`src/rtl/pieo_enq_fifo_tracker.sv`:
```
// Purpose: tracks per-flow FIFOs that have a packet waiting but no element in the PIEO, round-robin picks one for pre-enqueue.
// Latency: 1 cycle from any input change (fifo_not_empty, trigger, deq_done) to registered flag/fifo_id/bitmap/count.
// Backpressure: fifo_id/flag hold steady until a trigger or state change; downstream may stall indefinitely without loss.
module pieo_enq_fifo_tracker #(
   parameter int NUM_FIFO = 3,
   parameter int ID_LOG   = 2,
   parameter int CNT_LOG  = 2
) (
   input  logic                clk,
   input  logic                rst,
   input  logic [NUM_FIFO-1:0] fifo_not_empty,
   input  logic                pieo_enq_trigger,
   input  logic                deq_done,
   input  logic [ID_LOG-1:0]   deq_fifo_id,
   output logic                fifos_not_enq_flag,
   output logic [ID_LOG-1:0]   fifo_id,
   output logic [NUM_FIFO-1:0] in_pieo_bitmap,
   output logic [CNT_LOG-1:0]  in_pieo_count,
   output logic                protocol_error
);

   localparam logic [ID_LOG-1:0] LAST_ID = ID_LOG'(NUM_FIFO - 1);

   // registered state
   logic                flag_q,    flag_d;
   logic [ID_LOG-1:0]   fifo_id_q, fifo_id_d;
   logic [NUM_FIFO-1:0] bitmap_q,  bitmap_d;
   logic [CNT_LOG-1:0]  count_q,   count_d;
   logic [ID_LOG-1:0]   rr_ptr_q,  rr_ptr_d;
   logic                error_q,   error_d;

   // event decode
   logic                legal_trig;
   logic                legal_deq;
   logic                trig_err;
   logic                deq_err;
   logic [NUM_FIFO-1:0] set_vec;
   logic [NUM_FIFO-1:0] clr_vec;

   // selection
   logic [NUM_FIFO-1:0] elig_mask;
   logic                hi_hit;
   logic                lo_hit;
   logic [ID_LOG-1:0]   hi_sel;
   logic [ID_LOG-1:0]   lo_sel;

   // Decode trigger and deq_done into one-hot set/clear vectors; an out-of-range
   // deq id decodes to an empty clear vector and is therefore flagged illegal.
   always_comb begin
      set_vec    = '0;
      clr_vec    = '0;
      legal_trig = pieo_enq_trigger & flag_q;
      for (int i = 0; i < NUM_FIFO; i++) begin
         set_vec[i] = legal_trig && (fifo_id_q == ID_LOG'(i));
         clr_vec[i] = deq_done && (deq_fifo_id == ID_LOG'(i));
      end
      legal_deq = |(clr_vec & bitmap_q);
      trig_err  = pieo_enq_trigger & ~flag_q;
      deq_err   = deq_done & ~legal_deq;
   end

   // Next bitmap, its popcount, and the round-robin pointer advance past the enqueued id.
   always_comb begin
      bitmap_d = (bitmap_q | set_vec) & ~(legal_deq ? clr_vec : '0);
      count_d  = '0;
      for (int i = 0; i < NUM_FIFO; i++) begin
         count_d = count_d + CNT_LOG'(bitmap_d[i]);
      end
      if (legal_trig) begin
         rr_ptr_d = (fifo_id_q == LAST_ID) ? '0 : fifo_id_q + ID_LOG'(1);
      end else begin
         rr_ptr_d = rr_ptr_q;
      end
   end

   // Wrapped search from rr_ptr_d: lowest eligible id at or above the pointer,
   // else lowest eligible id overall. Descending scan leaves the lowest match.
   always_comb begin
      elig_mask = fifo_not_empty & ~bitmap_d;
      hi_hit    = 1'b0;
      lo_hit    = 1'b0;
      hi_sel    = '0;
      lo_sel    = '0;
      for (int i = NUM_FIFO - 1; i >= 0; i--) begin
         if (elig_mask[i]) begin
            lo_hit = 1'b1;
            lo_sel = ID_LOG'(i);
            if (ID_LOG'(i) >= rr_ptr_d) begin
               hi_hit = 1'b1;
               hi_sel = ID_LOG'(i);
            end
         end
      end
   end

   // Present the selection; fifo_id holds its last value when nothing is eligible.
   always_comb begin
      flag_d    = hi_hit | lo_hit;
      fifo_id_d = fifo_id_q;
      if (hi_hit) begin
         fifo_id_d = hi_sel;
      end else if (lo_hit) begin
         fifo_id_d = lo_sel;
      end
      error_d = error_q | trig_err | deq_err;
   end

   // State registers with synchronous active-low reset taking priority over all events.
   always_ff @(posedge clk) begin
      if (!rst) begin
         flag_q    <= 1'b0;
         fifo_id_q <= '0;
         bitmap_q  <= '0;
         count_q   <= '0;
         rr_ptr_q  <= '0;
         error_q   <= 1'b0;
      end else begin
         flag_q    <= flag_d;
         fifo_id_q <= fifo_id_d;
         bitmap_q  <= bitmap_d;
         count_q   <= count_d;
         rr_ptr_q  <= rr_ptr_d;
         error_q   <= error_d;
      end
   end

   assign fifos_not_enq_flag = flag_q;
   assign fifo_id            = fifo_id_q;
   assign in_pieo_bitmap     = bitmap_q;
   assign in_pieo_count      = count_q;
   assign protocol_error     = error_q;

endmodule

```
`config.mk`:
```
export PLATFORM = asap7
export DESIGN_NAME = pieo_enq_fifo_tracker
export DESIGN_NICKNAME = d
export VERILOG_FILES = /design/src/rtl/pieo_enq_fifo_tracker.sv
export SDC_FILE = /design/constraint.sdc
export NUM_CORES = 1
export LEC_CHECK = 0
export ABC_AREA = 1
export ABC_CLOCK_PERIOD_IN_PS = 220
export BUFFER_PORTS_ARGS = -buffer_cell BUFx3_ASAP7_75t_R
export CAP_MARGIN = 25
export CORE_MARGIN = 1
export CORE_UTILIZATION = 47
export CORNER = TC
export DETAILED_ROUTE_END_ITERATION = 16
export GPL_ROUTABILITY_DRIVEN = 0
export PLACE_DENSITY_LB_ADDON = 0.05
export REMOVE_ABC_BUFFERS = 1
export SLEW_MARGIN = 15
export SYNTH_ARGS = -nofsm -noshare
export SYNTH_HDL_FRONTEND = slang
export SYNTH_SLANG_ARGS = --single-unit
```
`constraint.sdc`:
```
# times in ps, capacitances in fF
create_clock -name clk -period 220 [get_ports clk]
set_input_delay 44 -clock clk [delete_from_list [all_inputs] [get_ports clk]]
set_output_delay 44 -clock clk [all_outputs]
set_load 10 [all_outputs]
```
# Word level (Yosys, flattened, before mapping)
# Index checks and enable logic that the tools add are counted.
totals:
  ff_bits: 11
  word_cells: 63
classes:
  addsub: 3
  magnitude_cmp: 3
  n_eq_ne: 4
  n_mux: 23
  bitwise_logic: 14
  reduce_logical: 10
ops:
  columns: ["op", "count"]
  rows:
  - ["$mux W2", 13]
  - ["$and A3 B3 Y3", 3]
  - ["$mux W1", 9]
  - ["$logic_and A1 B1 Y1", 6]
  - ["$not A3 Y3", 2]
  - ["$eq A2 B1 Y1 const B", 2]
  - ["$eq A2 B2 Y1 const B", 2]
  - ["$ge A1 B2 Y1 const A", 2]
  - ["$logic_not A2 Y1", 2]
  - ["$and A1 B1 Y1", 3]
  - ["$mux W3", 1]
  - ["$or A1 B1 Y1", 3]
  - ["$or A3 B3 Y3", 1]
  - ["$reduce_or A3 Y1", 1]
  - ["$add A1 B1 Y2", 1]
  - ["$add A2 B1 Y2", 1]
  - ["$add A2 B1 Y2 const B", 1]
  - ["$ge A2 B2 Y1 const A", 1]
  - ["$not A1 Y1", 2]
  - ["$reduce_bool A2 Y1", 1]

# Longest topological paths before layout
# Gate-level depths: netlist of the first run.
logic_depth:
  word_depth: 15
  ltp_mapped: 9

# Worst setup path before layout of the first run
# Ideal clock, no wire load.
synth_timing:
  path_type: "register to register"
  start: "register bitmap_q[0] (netlist: in_pieo_bitmap[0])"
  end: "register fifo_id_q[0] (netlist: fifo_id[0])"
  setup_time_ps: 21.6
  arrival_ps: 221.4
  t_required_ps: 198.4
  setup_slack_ps: -22.9
  path_stages_with_launch: 8
  path_cell_list: "DFFHQNx1 INVx1 AOI21x1 OAI21x1 INVx1 AOI21x1 OAI21x1 AOI21x1"
synth_via:
  elab_chain_len: 13
synth_rtl:
  columns: ["element", "line", "source"]
  rows:
  - ["from (decl)", "27", "logic [NUM_FIFO-1:0] bitmap_q, bitmap_d;"]
  - ["from (signal assigned)", "120", "bitmap_q <= bitmap_d;"]
  - ["$and A3 B3 Y3", "57", "legal_deq = |(clr_vec & bitmap_q);"]
  - ["$reduce_or A3 Y1", "57", null]
  - ["$mux W3", "64", "bitmap_d = (bitmap_q | set_vec) & ~(legal_deq ? clr_vec : '0);"]
  - ["$not A3 Y3", "64", null]
  - ["$and A3 B3 Y3 (*)", "64", null]
  - ["$not A3 Y3 (*)", "79", "elig_mask = fifo_not_empty & ~bitmap_d;"]
  - ["$and A3 B3 Y3 (*)", "79", null]
  - ["$mux W2 / $mux W1 (equally long branches)", "85", "if (elig_mask[i]) begin"]
  - ["$mux W2 / $mux W1 (equally long branches)", "88", "if (ID_LOG'(i) >= rr_ptr_d) begin"]
  - ["$mux W2 / $mux W1 (equally long branches)", "85", null]
  - ["$mux W2 / $mux W1 (equally long branches)", "88", null]
  - ["$mux W2 / $mux W1 (equally long branches)", "85", null]
  - ["$mux W2 / $reduce_bool A2 Y1 (equally long branches)", null, null]
  - ["to (signal assigned)", "119", "fifo_id_q <= fifo_id_d;"]
  - ["to (decl)", "26", "logic [ID_LOG-1:0] fifo_id_q, fifo_id_d;"]
# Mark *: on every way between the ends. The rest lies on a longest branch, timed or not. The select of a mux whose other input is x is not followed.
# A chain may end at the register's enable or synchronous reset.

# Worst setup path after layout of the first run
layout_timing:
  start: "register fifo_id_q[0] (netlist: fifo_id[0])"
  end: "register count_q[0] (netlist: in_pieo_count[0])"
layout_via:
  elab_chain_len: 6
layout_rtl:
  columns: ["element", "line", "source"]
  rows:
  - ["$eq A2 B1 Y1 / $logic_not A2 Y1 (equally long branches)", "54", "set_vec[i] = legal_trig && (fifo_id_q == ID_LOG'(i));"]
  - ["$logic_and A1 B1 Y1", "54", null]
  - ["$or A3 B3 Y3 (*)", "64", null]
  - ["$and A3 B3 Y3 (*)", "64", null]
  - ["$add A1 B1 Y2", "67", "count_d = count_d + CNT_LOG'(bitmap_d[i]);"]
  - ["$add A2 B1 Y2 (*)", "67", null]
  - ["via count_d[0]", "28", "logic [CNT_LOG-1:0] count_q, count_d;"]
  - ["to (signal assigned)", "121", "count_q <= count_d;"]
  - ["to (decl)", "28", null]
# Mark *: on every way through the listed nets, which the timed path passes. The rest lies on a longest branch.

==> report_table.html, run 1 <==
<table>
<tr><th>Metric</th><th>Value</th></tr>
<tr><th colspan="2">Detailed routing</th></tr>
<tr><td>Vias per std cell</td><td>4.72</td></tr>
<tr><td>Antenna-violating nets left</td><td>0</td></tr>
<tr><td>Routed WL per cell</td><td>about 1.1 µm</td></tr>
<tr><td>First-pass detailed-route iteration total</td><td>2</td></tr>
<tr><td>DRC viols</td><td>0</td></tr>
<tr><td>Number of DRC violations after detailed-routing iteration 0</td><td>8</td></tr>
<tr><td>Total number of vias</td><td>roughly 710</td></tr>
<tr><td>Final Routed Wirelength</td><td>between 150 and 200 µm</td></tr>
<tr><th colspan="2">STA</th></tr>
<tr><td>Hold Vio Cnt, Final</td><td>0</td></tr>
<tr><td>RSZ-0062 raised after global routing</td><td>true</td></tr>
<tr><td>Final worst setup slack</td><td>-3.32 ps</td></tr>
<tr><td>Final period demand of the worst path</td><td>~220 ps</td></tr>
<tr><td>Peak Freq</td><td>4.48 GHz</td></tr>
<tr><td>Pins over their slew limit</td><td>0</td></tr>
<tr><td>Relative slew margins</td><td>0.799</td></tr>
<tr><td>Worst Clk Skew</td><td>approximately 2.3 ps</td></tr>
<tr><td>Worst-margin pin slew</td><td>64.2 ps</td></tr>
<tr><td>Worst Hold Margin</td><td>between 20 and 25 ps</td></tr>
<tr><td>Share of the clock period used by the worst path</td><td>1.02</td></tr>
<tr><td>Final setup violation count</td><td>2</td></tr>
<tr><th colspan="2">Final layout</th></tr>
<tr><td>Filler Cell Count</td><td>110</td></tr>
<tr><td>Post-route core utilization</td><td>0.705</td></tr>
<tr><td>Antenna cell count</td><td>0</td></tr>
<tr><td>Area of all placed cells without fillers</td><td>13.8 µm²</td></tr>
<tr><td>Share of final-layout standard cells stronger than drive strength 1</td><td>0.445</td></tr>
<tr><td>Area of combinational cells with multiple inputs</td><td>approximately 5.5 µm²</td></tr>
<tr><td>Total Nets Final</td><td>130</td></tr>
<tr><td>Sequential cell area</td><td>between 3 and 4 µm²</td></tr>
<tr><td>Area growth from synthesis to layout</td><td>38.6%</td></tr>
<tr><th colspan="2">Synth</th></tr>
<tr><td>Flop and latch count out of synthesis</td><td>11</td></tr>
<tr><td>Yosys warning total</td><td>1</td></tr>
<tr><td>Cell type with the largest total area after synthesis</td><td>DFFHQNx1</td></tr>
<tr><td>Largest family of logic cells by synthesized area</td><td>simple AND/OR/NAND/NOR gates</td></tr>
<tr><td>Area of the mapped netlist</td><td>9.97 µm²</td></tr>
<tr><td>Compound-Gate Fraction of Synth Area</td><td>0.212</td></tr>
<tr><td>Yosys cell types</td><td>19</td></tr>
<tr><td>Cells after synthesis</td><td>88</td></tr>
<tr><td>Area share of and/or/nand/nor cells after synthesis</td><td>0.310</td></tr>
<tr><td>Top cell type's share of synthesized area</td><td>0.322</td></tr>
<tr><td>Post-synthesis xor/xnor area fraction</td><td>0</td></tr>
<tr><td>Leading post-synthesis cells by cell area</td><td>DFFHQNx1, AOI21x1, INVx1</td></tr>
<tr><td>Average size of a mapped cell</td><td>~0.11 µm²</td></tr>
<tr><td>Sequential-to-total area share from yosys stat</td><td>0.322</td></tr>
<tr><td>Post-synthesis share of cell area spent on full adders, half adders and majority gates</td><td>0.0205</td></tr>
<tr><th colspan="2">Die</th></tr>
<tr><td>Die area</td><td>43.6 µm²</td></tr>
<tr><td>Die height</td><td>between 6 and 7 µm</td></tr>
<tr><td>Std-Cell Core Area</td><td>slightly below 20 µm²</td></tr>
<tr><td>Ports placed on the boundary</td><td>18</td></tr>
<tr><td>Die Span X</td><td>roughly 6.6 µm</td></tr>
<tr><td>Starting Density</td><td>0.509</td></tr>
<tr><td>Number of rows in the core area</td><td>16</td></tr>
<tr><th colspan="2">CTS</th></tr>
<tr><td>H-tree level count</td><td>1</td></tr>
<tr><td>Clock tree root driver cell</td><td>BUFx2</td></tr>
<tr><td>Clock insertion delay at the later pin of the skew report</td><td>40 ps</td></tr>
<tr><td>Number of sinks handled by clock tree synthesis</td><td>11</td></tr>
<tr><td>TritonCTS Buffers</td><td>3</td></tr>
<tr><td>Hold buffers post-CTS</td><td>0</td></tr>
<tr><td>Clock tree from TritonCTS</td><td>done</td></tr>
<tr><td>Clock slew seen by the registers of the worst setup and hold paths</td><td>about 21 ps</td></tr>
<tr><td>Clock Path Buffers</td><td>2</td></tr>
<tr><th colspan="2">Run status</th></tr>
<tr><td>Status</td><td>complete, but fails checks</td></tr>
<tr><td>Failing checks</td><td>setup timing</td></tr>
<tr><th colspan="2">Power and ir drop</th></tr>
<tr><td>Worst VDD drop</td><td>between 4000 and 5000 µV</td></tr>
<tr><td>Leakage dissipation</td><td>between 10 and 15 nW</td></tr>
<tr><td>Internal power</td><td>about 110 µW</td></tr>
<tr><td>Relative contribution of sequential cells to total power</td><td>0.399</td></tr>
<tr><td>Portion of total power attributed to combinational logic</td><td>0.375</td></tr>
<tr><td>Clock power share</td><td>0.225</td></tr>
<tr><td>Power density normalized to cell area</td><td>roughly 12000 nW/µm²</td></tr>
<tr><td>Power Total</td><td>169 µW</td></tr>
<tr><td>Net switching share of the total power</td><td>0.360</td></tr>
<tr><td>Net switching power</td><td>60.8 µW</td></tr>
<tr><th colspan="2">Setup path</th></tr>
<tr><td>Cell with the largest stage delay on the worst path</td><td>DFFHQNx1</td></tr>
<tr><td>Critical path class</td><td>register to register</td></tr>
<tr><td>Element type at the critical path end</td><td>register</td></tr>
<tr><td>CP Max Fanout</td><td>3</td></tr>
<tr><td>Crit path DAT</td><td>252 ps</td></tr>
<tr><td>Data required, critical path</td><td>249 ps</td></tr>
<tr><td>Element type at the critical path start</td><td>register</td></tr>
<tr><td>CP cell instances</td><td>AND2x4 &gt; AOI21x1 &gt; INVx1 &gt; NAND2x1 &gt; FAx1 &gt; AND2x2</td></tr>
<tr><td>Worst path max stage delay</td><td>73 ps</td></tr>
<tr><th colspan="2">Placement</th></tr>
<tr><td>Port Buf Inserts</td><td>17</td></tr>
<tr><td>Cell Area, Placed</td><td>between 10 and 15 µm²</td></tr>
<tr><td>Minimum setup slack after placement</td><td>-7.30 ps</td></tr>
<tr><td>DP HPWL</td><td>about 150 µm</td></tr>
<tr><th colspan="2">Global routing</th></tr>
<tr><td>Overall global routing resource usage</td><td>0.0512</td></tr>
<tr><td>Grt ovf</td><td>0</td></tr>
<tr><td>Number of global-route vias before repair</td><td>approximately 720</td></tr>
<tr><td>Global-route wire length before repair</td><td>approximately 280 µm</td></tr>
<tr><td>Maximum number of pins on one net before global-route repair</td><td>8</td></tr>
<tr><th colspan="2">Job</th></tr>
<tr><td>Max-cap violations</td><td>0</td></tr>
<tr><th colspan="2">Min path</th></tr>
<tr><td>Hold crit path type</td><td>primary input to register</td></tr>
</table>
## timing repair
action | in CTS | in global routing
resized for setup | 1 | 6
setup endpoints to repair | 2 | 5
setup buffers | 1 | 0
gates cloned | 0 | 0
pin swaps | 1 | 4
## path summary, 6_finish.rpt
check	slack, ps	to	startpoint	cells after the start
worst max-delay path	-3	in_pieo_count[0]	fifo_id[0]	6
worst min-delay path	24	protocol_error	rst	2
worst min register to register	84	protocol_error	protocol_error	3
worst max register to register	-3	in_pieo_count[0]	fifo_id[0]	6
## registers in the layout (all words and copies together), names as in the netlist
name	cells
protocol_error	1
in_pieo_count	2
fifo_id	2
in_pieo_bitmap	3
rr_ptr_q	2
fifos_not_enq_flag	1
## cells by family after synthesis
family	count (synthesis)
DFF	11
adders and majority gates	1
buffers and inverters	27
and+or+nand+nor	30
AOI/OAI and AO/OA	19
## power by group through the flow
stage               Combinational (mW)  Clock [mW]  Sequential (mW)
floorplan                       0.0428           0           0.0696
global placement                0.0610           0           0.0698
detailed placement              0.0612           0           0.0698
CTS                             0.0624      0.0382           0.0673
global route                    0.0660      0.0398           0.0676
finish                          0.0635      0.0381           0.0675
## area by class of cell
class	instances	area share
multi-input combinational	50	0.396
timing repair buffer	27	0.184
sequential	11	0.232
tap	32	0.0675
clock buffer	4	0.0211
inverter	27	0.100
## placed cells by master (no fill, tap or decap)
master	instances
NAND2x1	8
INVx3	3
AO21x1	2
NOR2x1	8
BUFx2	4
INVx4	1
BUFx3	24
OA21x2	2
INVx2	5
OAI21x1	6
FAx1	1
AOI21x1	8
NOR2x2	2
AND2x2	5
INVx1	18
DFFHQNx1	11
NAND2x2	2
BUFx6f	3
AO21x2	1
AND2x4	1
AND4x1	1
NAND3x1	3
## stage by stage
stage	setup TNS [ps]	std cells
finish	-3.85	151
global route	-26.8	151
CTS	-2.86	151
detailed placement	-7.92	146
global placement	-4.49	146
floorplan	-69.2	88
## cell usage after synthesis
master / instances
AND2x2: 5
NAND2x2: 2
OA21x2: 2
NAND3x1: 3
NOR2x1: 9
AOI21x1: 8
INVx1: 20
DFFHQNx1: 11
INVx4: 1
AND4x1: 1
AND2x4: 1
INVx2: 3
NAND2x1: 8
NOR2x2: 1
INVx3: 3
FAx1: 1
AO21x1: 2
AO21x2: 1
OAI21x1: 6
## critical path: cells and delay by family (launching register included)
kind | cells | cell delay (ps)
simple gates | 3 | 74
flops | 1 | 73
fa+ha+maj | 1 | 37
compound gates | 1 | 15
buf+inv | 1 | 12
## layer usage
metal  wire [µm]  vias up  track usage
M1             -      320            -
M2            68      354        0.103
M3            74       28        0.103
M4            17       10       0.0284
M5             4        0       0.0161
M6             0        0            0
M7             0        -            0
Note: power is estimated with default switching activity, not from simulation.
==> run 2, diff against run 1 <==
--- a/config.mk
+++ b/config.mk
@@ -15,7 +15,9 @@
 export DETAILED_ROUTE_END_ITERATION = 16
 export GPL_ROUTABILITY_DRIVEN = 0
 export PLACE_DENSITY_LB_ADDON = 0.05
+export RECOVER_POWER = 50
 export REMOVE_ABC_BUFFERS = 1
+export SETUP_SLACK_MARGIN = 50.0
 export SLEW_MARGIN = 15
 export SYNTH_ARGS = -nofsm -noshare
 export SYNTH_HDL_FRONTEND = slang
==> report_table.html, run 2 (synthesized netlist as in run 1, its figures left out) <==
<table>
<tr><th>Metric</th><th>Value</th></tr>
<tr><th colspan="2">Run status</th></tr>
<tr><td>Status</td><td>complete, but fails checks</td></tr>
<tr><td>Failing checks</td><td>setup timing</td></tr>
<tr><th colspan="2">Detailed routing</th></tr>
<tr><td>First-pass detailed-route iteration total</td><td>2 (unchanged)</td></tr>
<tr><td>Routed WL per cell</td><td>1.22 µm (+12%)</td></tr>
<tr><td>Number of DRC violations after detailed-routing iteration 0</td><td>10 (+2)</td></tr>
<tr><td>Final Routed Wirelength</td><td>189 µm (+15%)</td></tr>
<tr><td>Antenna-violating nets left</td><td>0 (unchanged)</td></tr>
<tr><td>Vias per std cell</td><td>4.85 (+2.9%)</td></tr>
<tr><td>DRC viols</td><td>0 (unchanged)</td></tr>
<tr><td>Total number of vias</td><td>752 (+5.6%)</td></tr>
<tr><th colspan="2">Placement</th></tr>
<tr><td>Port Buf Inserts</td><td>17 (unchanged)</td></tr>
<tr><td>Total placed cells including tap cells</td><td>146 (unchanged)</td></tr>
<tr><td>Cell Area, Placed</td><td>13.2 µm² (unchanged)</td></tr>
<tr><td>DP HPWL</td><td>145 µm (unchanged)</td></tr>
<tr><th colspan="2">Global routing</th></tr>
<tr><td>Overall global routing resource usage</td><td>0.0584 (+0.00719)</td></tr>
<tr><td>Grt ovf</td><td>0 (unchanged)</td></tr>
<tr><td>Maximum number of pins on one net before global-route repair</td><td>8 (unchanged)</td></tr>
<tr><td>Number of global-route vias before repair</td><td>763 (+5.5%)</td></tr>
<tr><td>Global-route wire length before repair</td><td>312 µm (+11%)</td></tr>
<tr><th colspan="2">CTS</th></tr>
<tr><td>H-tree level count</td><td>1 (unchanged)</td></tr>
<tr><td>TritonCTS Buffers</td><td>3 (unchanged)</td></tr>
<tr><td>Clock tree from TritonCTS</td><td>done</td></tr>
<tr><td>Clock Path Buffers</td><td>2 (unchanged)</td></tr>
<tr><td>Clock slew seen by the registers of the worst setup and hold paths</td><td>22 ps (about the same)</td></tr>
<tr><td>Clock insertion delay at the later pin of the skew report</td><td>40 ps (about the same)</td></tr>
<tr><td>Clock tree root driver cell</td><td>BUFx2</td></tr>
<tr><td>Number of sinks handled by clock tree synthesis</td><td>11 (unchanged)</td></tr>
<tr><td>Hold buffers post-CTS</td><td>0 (unchanged)</td></tr>
<tr><th colspan="2">Power and ir drop</th></tr>
<tr><td>Power density normalized to cell area</td><td>11900 nW/µm² (-2.4%)</td></tr>
<tr><td>Net switching share of the total power</td><td>0.359 (-0.000765)</td></tr>
<tr><td>Leakage dissipation</td><td>15.3 nW (+20%)</td></tr>
<tr><td>Net switching power</td><td>64.6 µW (+6.2%)</td></tr>
<tr><td>Worst VDD drop</td><td>4300 µV (+3.5%)</td></tr>
<tr><td>Internal power</td><td>115 µW (+6.6%)</td></tr>
<tr><td>Clock power share</td><td>0.213 (-0.012)</td></tr>
<tr><td>Portion of total power attributed to combinational logic</td><td>0.410 (+0.035)</td></tr>
<tr><td>Power Total</td><td>180 µW (+6.4%)</td></tr>
<tr><td>Relative contribution of sequential cells to total power</td><td>0.376 (-0.023)</td></tr>
<tr><th colspan="2">Final layout</th></tr>
<tr><td>Antenna cell count</td><td>0 (unchanged)</td></tr>
<tr><td>Area of combinational cells with multiple inputs</td><td>5.66 µm² (+3.5%)</td></tr>
<tr><td>Max reg flops</td><td>3 (unchanged)</td></tr>
<tr><td>Commonest cells after routing, fill and taps aside</td><td>BUFx3, INVx1, DFFHQNx1, BUFx6f, INVx2</td></tr>
<tr><td>Area growth from synthesis to layout</td><td>51.2%</td></tr>
<tr><td>Filler Cell Count</td><td>103 (-6.4%)</td></tr>
<tr><td>Final Non-Filler Cells</td><td>155 (+2.6%)</td></tr>
<tr><td>Most frequent standard cell in the layout excluding fill and tap cells</td><td>BUFx3</td></tr>
<tr><td>Total Nets Final</td><td>134 (+3.1%)</td></tr>
<tr><td>Sequential cell area</td><td>3.21 µm² (unchanged)</td></tr>
<tr><td>Area of all placed cells without fillers</td><td>15.1 µm² (+9.1%)</td></tr>
<tr><td>Share of final-layout standard cells stronger than drive strength 1</td><td>0.520 (+0.0749)</td></tr>
<tr><th colspan="2">Setup path</th></tr>
<tr><td>CP Max Fanout</td><td>3 (unchanged)</td></tr>
<tr><td>Element type at the critical path start</td><td>register</td></tr>
<tr><td>Critical path class</td><td>register to register</td></tr>
<tr><td>Depth of the most critical reg-to-reg path</td><td>6 (unchanged)</td></tr>
<tr><td>Data required, critical path</td><td>249 ps (about the same)</td></tr>
<tr><td>Element type at the critical path end</td><td>register</td></tr>
<tr><td>Crit path DAT</td><td>259 ps (+6 ps)</td></tr>
<tr><th colspan="2">STA</th></tr>
<tr><td>Final setup violation count</td><td>5 (+3)</td></tr>
<tr><td>Worst Hold Margin</td><td>23.9 ps (-0.290 ps)</td></tr>
<tr><td>Final period demand of the worst path</td><td>230 ps (+6.43 ps)</td></tr>
<tr><td>Hold Vio Cnt, Final</td><td>0 (unchanged)</td></tr>
<tr><td>Pins over their slew limit</td><td>0 (unchanged)</td></tr>
<tr><td>Share of the clock period used by the worst path</td><td>1.04 (+0.0292)</td></tr>
<tr><td>TNS Setup</td><td>-23.0 ps (-19.2 ps)</td></tr>
<tr><td>RSZ-0062 raised after global routing</td><td>true</td></tr>
<tr><td>Peak Freq</td><td>4.35 GHz (-2.8%)</td></tr>
<tr><td>Final worst setup slack</td><td>-9.75 ps (-6.43 ps)</td></tr>
<tr><td>Relative slew margins</td><td>0.801 (+0.00160)</td></tr>
<tr><td>Worst-margin pin slew</td><td>63.7 ps (-0.511 ps)</td></tr>
<tr><td>Worst Clk Skew</td><td>2.54 ps (+0.242 ps)</td></tr>
<tr><th colspan="2">Min path</th></tr>
<tr><td>Hold crit path type</td><td>primary input to register</td></tr>
<tr><td>Count of cells along the worst hold path</td><td>2 (unchanged)</td></tr>
<tr><th colspan="2">Die</th></tr>
<tr><td>Std-Cell Core Area</td><td>19.6 µm² (unchanged)</td></tr>
<tr><td>Die height</td><td>6.61 µm (unchanged)</td></tr>
<tr><td>Ports placed on the boundary</td><td>18 (unchanged)</td></tr>
<tr><td>Starting Density</td><td>0.509 (unchanged)</td></tr>
<tr><td>Number of rows in the core area</td><td>16 (unchanged)</td></tr>
<tr><td>Die Span X</td><td>6.61 µm (unchanged)</td></tr>
<tr><td>Die area</td><td>43.6 µm² (unchanged)</td></tr>
<tr><th colspan="2">Job</th></tr>
<tr><td>Max-cap violations</td><td>0 (unchanged)</td></tr>
</table>
[run 2: final cells by class]
cell class / instances / share of cell area
inverters: 27 / 0.0977
clock buffers: 4 / 0.0193
flip-flops and latches: 11 / 0.213
repair buffers: 31 / 0.233
well taps: 32 / 0.0619
multi-input cells: 50 / 0.375
[run 2: metrics by stage]
stage	util	setup WS [ps]
after floorplan	-	-22.9
after global placement	0.676	-4.49
after detailed placement	0.676	-7.30
after CTS	0.746	-2.85
after global routing	0.769	-15.6
final	0.769	-9.75
[run 2: worst paths after layout]
kind                                      from                 end  slack, ps
worst max-delay path                fifo_id[1]    in_pieo_count[0]        -10
worst min-delay path                       rst  fifos_not_enq_flag         24
worst max register to register      fifo_id[1]    in_pieo_count[0]        -10
worst min register to register  protocol_error      protocol_error         86
[run 2: timing repair]
action,CTS,global route
gates resized for setup,25,9
setup buffers,3,2
setup endpoints to repair,20,20
pin swaps,6,12
[run 2: routing by layer]
metal	wire, µm	vias up	GRT usage
M4	13	13	0.0275
M2	78	385	0.115
M1	-	327	-
M7	0	-	0
M5	5	0	0.0221
M3	91	27	0.120
M6	0	0	0
[run 2: power groups by stage]
stage	combinational [mW]	clock [mW]	sequential [mW]
after global placement	0.0610	0	0.0698
after detailed placement	0.0612	0	0.0698
final	0.0738	0.0384	0.0677
after floorplan	0.0428	0	0.0696
after global routing	0.0764	0.0404	0.0678
after CTS	0.0711	0.0382	0.0674
[run 2: worst max-delay path, stage by stage, from the launching register on]
cell and delay (ps):
DFFHQNx1 73, AND2x4 33, AOI21x1 16, INVx1 13, NAND2x1 22, FAx1 38
AND2x2 23
==> run 3, diff against run 2 <==
--- a/config.mk
+++ b/config.mk
@@ -13,8 +13,8 @@
 export CORE_UTILIZATION = 47
 export CORNER = TC
 export DETAILED_ROUTE_END_ITERATION = 16
-export GPL_ROUTABILITY_DRIVEN = 0
-export PLACE_DENSITY_LB_ADDON = 0.05
+export GPL_ROUTABILITY_DRIVEN = 1
+export PLACE_DENSITY = 0.72
 export RECOVER_POWER = 50
 export REMOVE_ABC_BUFFERS = 1
 export SETUP_SLACK_MARGIN = 50.0
@@ -22,3 +22,4 @@
 export SYNTH_ARGS = -nofsm -noshare
 export SYNTH_HDL_FRONTEND = slang
 export SYNTH_SLANG_ARGS = --single-unit
+export TNS_END_PERCENT = 10
==> report_table.html, run 3 (synthesized netlist as in run 1, its figures left out) <==
<table>
<tr><th>Metric</th><th>Value</th></tr>
<tr><th colspan="2">CTS</th></tr>
<tr><td>Clock slew seen by the registers of the worst setup and hold paths</td><td>22 ps (about the same)</td></tr>
<tr><td>Clock tree from TritonCTS</td><td>done</td></tr>
<tr><td>Clock Path Buffers</td><td>2 (unchanged)</td></tr>
<tr><td>TritonCTS Buffers</td><td>3 (unchanged)</td></tr>
<tr><td>Clock insertion delay at the later pin of the skew report</td><td>40 ps (about the same)</td></tr>
<tr><td>H-tree level count</td><td>1 (unchanged)</td></tr>
<tr><td>Hold buffers post-CTS</td><td>0 (unchanged)</td></tr>
<tr><td>Clock tree root driver cell</td><td>BUFx2</td></tr>
<tr><td>Number of sinks handled by clock tree synthesis</td><td>11 (unchanged)</td></tr>
<tr><th colspan="2">STA</th></tr>
<tr><td>Relative slew margins</td><td>0.800 (-0.00101)</td></tr>
<tr><td>Final setup violation count</td><td>3 (-2)</td></tr>
<tr><td>Peak Freq</td><td>4.46 GHz (+2.4%)</td></tr>
<tr><td>Worst-margin pin slew</td><td>64.0 ps (+0.323 ps)</td></tr>
<tr><td>Share of the clock period used by the worst path</td><td>1.02 (-0.0249)</td></tr>
<tr><td>Worst Hold Margin</td><td>24.0 ps (+0.0732 ps)</td></tr>
<tr><td>Hold Vio Cnt, Final</td><td>0 (unchanged)</td></tr>
<tr><td>Final worst setup slack</td><td>-4.26 ps (+5.49 ps)</td></tr>
<tr><td>Worst Clk Skew</td><td>2.16 ps (-0.386 ps)</td></tr>
<tr><td>Final period demand of the worst path</td><td>224 ps (-5.49 ps)</td></tr>
<tr><td>Pins over their slew limit</td><td>0 (unchanged)</td></tr>
<tr><td>RSZ-0062 raised after global routing</td><td>true</td></tr>
<tr><td>TNS Setup</td><td>-7.31 ps (+15.7 ps)</td></tr>
<tr><th colspan="2">Run status</th></tr>
<tr><td>Status</td><td>complete, but fails checks</td></tr>
<tr><td>Failing checks</td><td>setup timing</td></tr>
<tr><th colspan="2">Detailed routing</th></tr>
<tr><td>Antenna-violating nets left</td><td>0 (unchanged)</td></tr>
<tr><td>Uppermost signal routing layer after detailed routing</td><td>M5</td></tr>
<tr><td>Vias per std cell</td><td>4.87 (+0.36%)</td></tr>
<tr><td>M4 wire length</td><td>25 µm (+92%)</td></tr>
<tr><td>M2 WL</td><td>62 µm (-21%)</td></tr>
<tr><td>Total number of vias</td><td>745 (-0.93%)</td></tr>
<tr><td>DRC viols</td><td>0 (unchanged)</td></tr>
<tr><td>Routed length on M3</td><td>83 µm (-8.8%)</td></tr>
<tr><td>Final Routed Wirelength</td><td>177 µm (-6.3%)</td></tr>
<tr><td>Routed WL per cell</td><td>1.16 µm (-5.1%)</td></tr>
<tr><td>Number of DRC violations after detailed-routing iteration 0</td><td>14 (+4)</td></tr>
<tr><td>First-pass detailed-route iteration total</td><td>2 (unchanged)</td></tr>
<tr><th colspan="2">Setup path</th></tr>
<tr><td>Worst path max stage delay</td><td>66 ps (-7 ps)</td></tr>
<tr><td>Element type at the critical path start</td><td>register</td></tr>
<tr><td>Critical path class</td><td>register to register</td></tr>
<tr><td>Depth of the most critical reg-to-reg path</td><td>9 (+3)</td></tr>
<tr><td>CP Max Fanout</td><td>4 (+1)</td></tr>
<tr><td>Instance count on the critical path</td><td>9 (+3)</td></tr>
<tr><td>Kind of cell adding the most delay to the critical path</td><td>compound AO/OA/AOI/OAI gates</td></tr>
<tr><td>Slack of the worst reg-to-reg path</td><td>-4 ps (+5 ps)</td></tr>
<tr><td>Count of buffer and inverter cells on the critical path</td><td>3 (+2)</td></tr>
<tr><td>Cell with the largest stage delay on the worst path</td><td>DFFHQNx1</td></tr>
<tr><td>CP cell instances</td><td>BUFx3 &gt; INVx2 &gt; AO21x1 &gt; OAI21x1 &gt; NAND2x2 &gt; INVx2 &gt; AOI21x1 &gt; NAND2x1 &gt; AOI21x1</td></tr>
<tr><td>Capture instance of the worst register-to-register path</td><td>fifo_id[1]</td></tr>
<tr><td>Start of the worst register-to-register path</td><td>fifos_not_enq_flag</td></tr>
<tr><td>Worst setup path start</td><td>fifos_not_enq_flag</td></tr>
<tr><td>Element type at the critical path end</td><td>register</td></tr>
<tr><td>Capture point of the worst path</td><td>fifo_id[1]</td></tr>
<tr><td>Data required, critical path</td><td>247 ps (-2 ps)</td></tr>
<tr><td>Crit path DAT</td><td>251 ps (-8 ps)</td></tr>
<tr><th colspan="2">Die</th></tr>
<tr><td>Die Span X</td><td>6.61 µm (unchanged)</td></tr>
<tr><td>Ports placed on the boundary</td><td>18 (unchanged)</td></tr>
<tr><td>Number of rows in the core area</td><td>16 (unchanged)</td></tr>
<tr><td>Starting Density</td><td>0.509 (unchanged)</td></tr>
<tr><td>Std-Cell Core Area</td><td>19.6 µm² (unchanged)</td></tr>
<tr><td>Die height</td><td>6.61 µm (unchanged)</td></tr>
<tr><td>Die area</td><td>43.6 µm² (unchanged)</td></tr>
<tr><th colspan="2">Final layout</th></tr>
<tr><td>Commonest cells after routing, fill and taps aside</td><td>BUFx3, INVx1, DFFHQNx1</td></tr>
<tr><td>Antenna cell count</td><td>0 (unchanged)</td></tr>
<tr><td>Most frequent standard cell in the layout excluding fill and tap cells</td><td>BUFx3</td></tr>
<tr><td>Final Non-Filler Cells</td><td>153 (-1.3%)</td></tr>
<tr><td>Max reg flops</td><td>3 (unchanged)</td></tr>
<tr><td>Share of final-layout standard cells stronger than drive strength 1</td><td>0.463 (-0.0575)</td></tr>
<tr><td>Post-route core utilization</td><td>0.740 (-0.0298)</td></tr>
<tr><td>Area growth from synthesis to layout</td><td>45.3%</td></tr>
<tr><td>Total Nets Final</td><td>132 (-1.5%)</td></tr>
<tr><th colspan="2">Placement</th></tr>
<tr><td>Minimum setup slack after placement</td><td>-9.79 ps (-2.49 ps)</td></tr>
<tr><td>DP HPWL</td><td>151 µm (+3.7%)</td></tr>
<tr><td>Routability congestion estimate from global placement</td><td>0.509</td></tr>
<tr><td>Total placed cells including tap cells</td><td>146 (unchanged)</td></tr>
<tr><td>Port Buf Inserts</td><td>17 (unchanged)</td></tr>
<tr><th colspan="2">Min path</th></tr>
<tr><td>Hold crit path type</td><td>primary input to register</td></tr>
<tr><td>Count of cells along the worst hold path</td><td>2 (unchanged)</td></tr>
<tr><th colspan="2">Power and ir drop</th></tr>
<tr><td>Internal power</td><td>112 µW (-2.8%)</td></tr>
<tr><td>Worst VDD drop</td><td>5000 µV (+16%)</td></tr>
<tr><td>Power density normalized to cell area</td><td>12000 nW/µm² (+0.74%)</td></tr>
<tr><td>Leakage dissipation</td><td>14.4 nW (-5.8%)</td></tr>
<tr><td>Relative contribution of sequential cells to total power</td><td>0.387 (+0.011)</td></tr>
<tr><td>Net switching share of the total power</td><td>0.357 (-0.00254)</td></tr>
<tr><td>Clock power share</td><td>0.221 (+0.008)</td></tr>
<tr><td>Portion of total power attributed to combinational logic</td><td>0.392 (-0.018)</td></tr>
<tr><td>Net switching power</td><td>62.1 µW (-3.8%)</td></tr>
<tr><th colspan="2">Global routing</th></tr>
<tr><td>Grt ovf</td><td>0 (unchanged)</td></tr>
<tr><td>Global-route wire length before repair</td><td>292 µm (-6.4%)</td></tr>
<tr><td>Overall global routing resource usage</td><td>0.0549 (-0.00342)</td></tr>
<tr><td>Number of global-route vias before repair</td><td>722 (-5.4%)</td></tr>
<tr><td>Maximum number of pins on one net before global-route repair</td><td>8 (unchanged)</td></tr>
<tr><th colspan="2">Job</th></tr>
<tr><td>Max-cap violations</td><td>0 (unchanged)</td></tr>
</table>
[run 3: repair_timing]
action | CTS | global route
setup buffers | 1 | 2
resized for setup | 25 | 1
pin swaps | 6 | 3
endpoints found under the setup margin | 20 | 20
[run 3: layer usage]
layer,vias to the layer above,GRT usage
M1,324,-
M2,373,0.103
M3,39,0.112
M4,9,0.0333
M5,0,0.0211
M6,0,0
M7,-,0
[run 3: final cells by class]
class | count | area [µm²]
multi-input combinational | 50 | 5.47
fill | 106 | 5.10
sequential | 11 | 3.21
timing repair buffer | 29 | 3.19
inverter | 27 | 1.40
tap | 32 | 0.933
clock buffer | 4 | 0.292
[run 3: through the flow]
step / instance area, µm² / total power [mW]
floorplan: 9.97 / 0.112
global placement: 13.2 / 0.131
detailed placement: 13.2 / 0.131
CTS: 14.5 / 0.176
global route: 14.5 / 0.179
finish: 14.5 / 0.174
[run 3: power groups by stage]
stage | Sequential (mW) | Combinational, mW | Clock, mW
global route | 0.0677 | 0.0708 | 0.0405
global placement | 0.0698 | 0.0609 | 0
CTS | 0.0675 | 0.0692 | 0.0388
finish | 0.0675 | 0.0682 | 0.0386
detailed placement | 0.0698 | 0.0613 | 0
floorplan | 0.0696 | 0.0428 | 0
[run 3: worst register-to-register path: stages, from the launching register on]
cell,delay (ps)
DFFHQNx1,66
BUFx3,28
INVx2,8
AO21x1,21
OAI21x1,22
NAND2x2,20
INVx2,10
AOI21x1,13
NAND2x1,12
AOI21x1,13
[run 3: worst min path at each step]
| stage | slack, ps | end | from |
|---|---|---|---|
| floorplan | 47 | fifos_not_enq_flag | rst |
| CTS | 24 | fifos_not_enq_flag | rst |
| finish | 24 | fifos_not_enq_flag | rst |
| global placement | 70 | protocol_error | rst |
| global route | 22 | protocol_error | rst |
| detailed placement | 70 | fifos_not_enq_flag | rst |
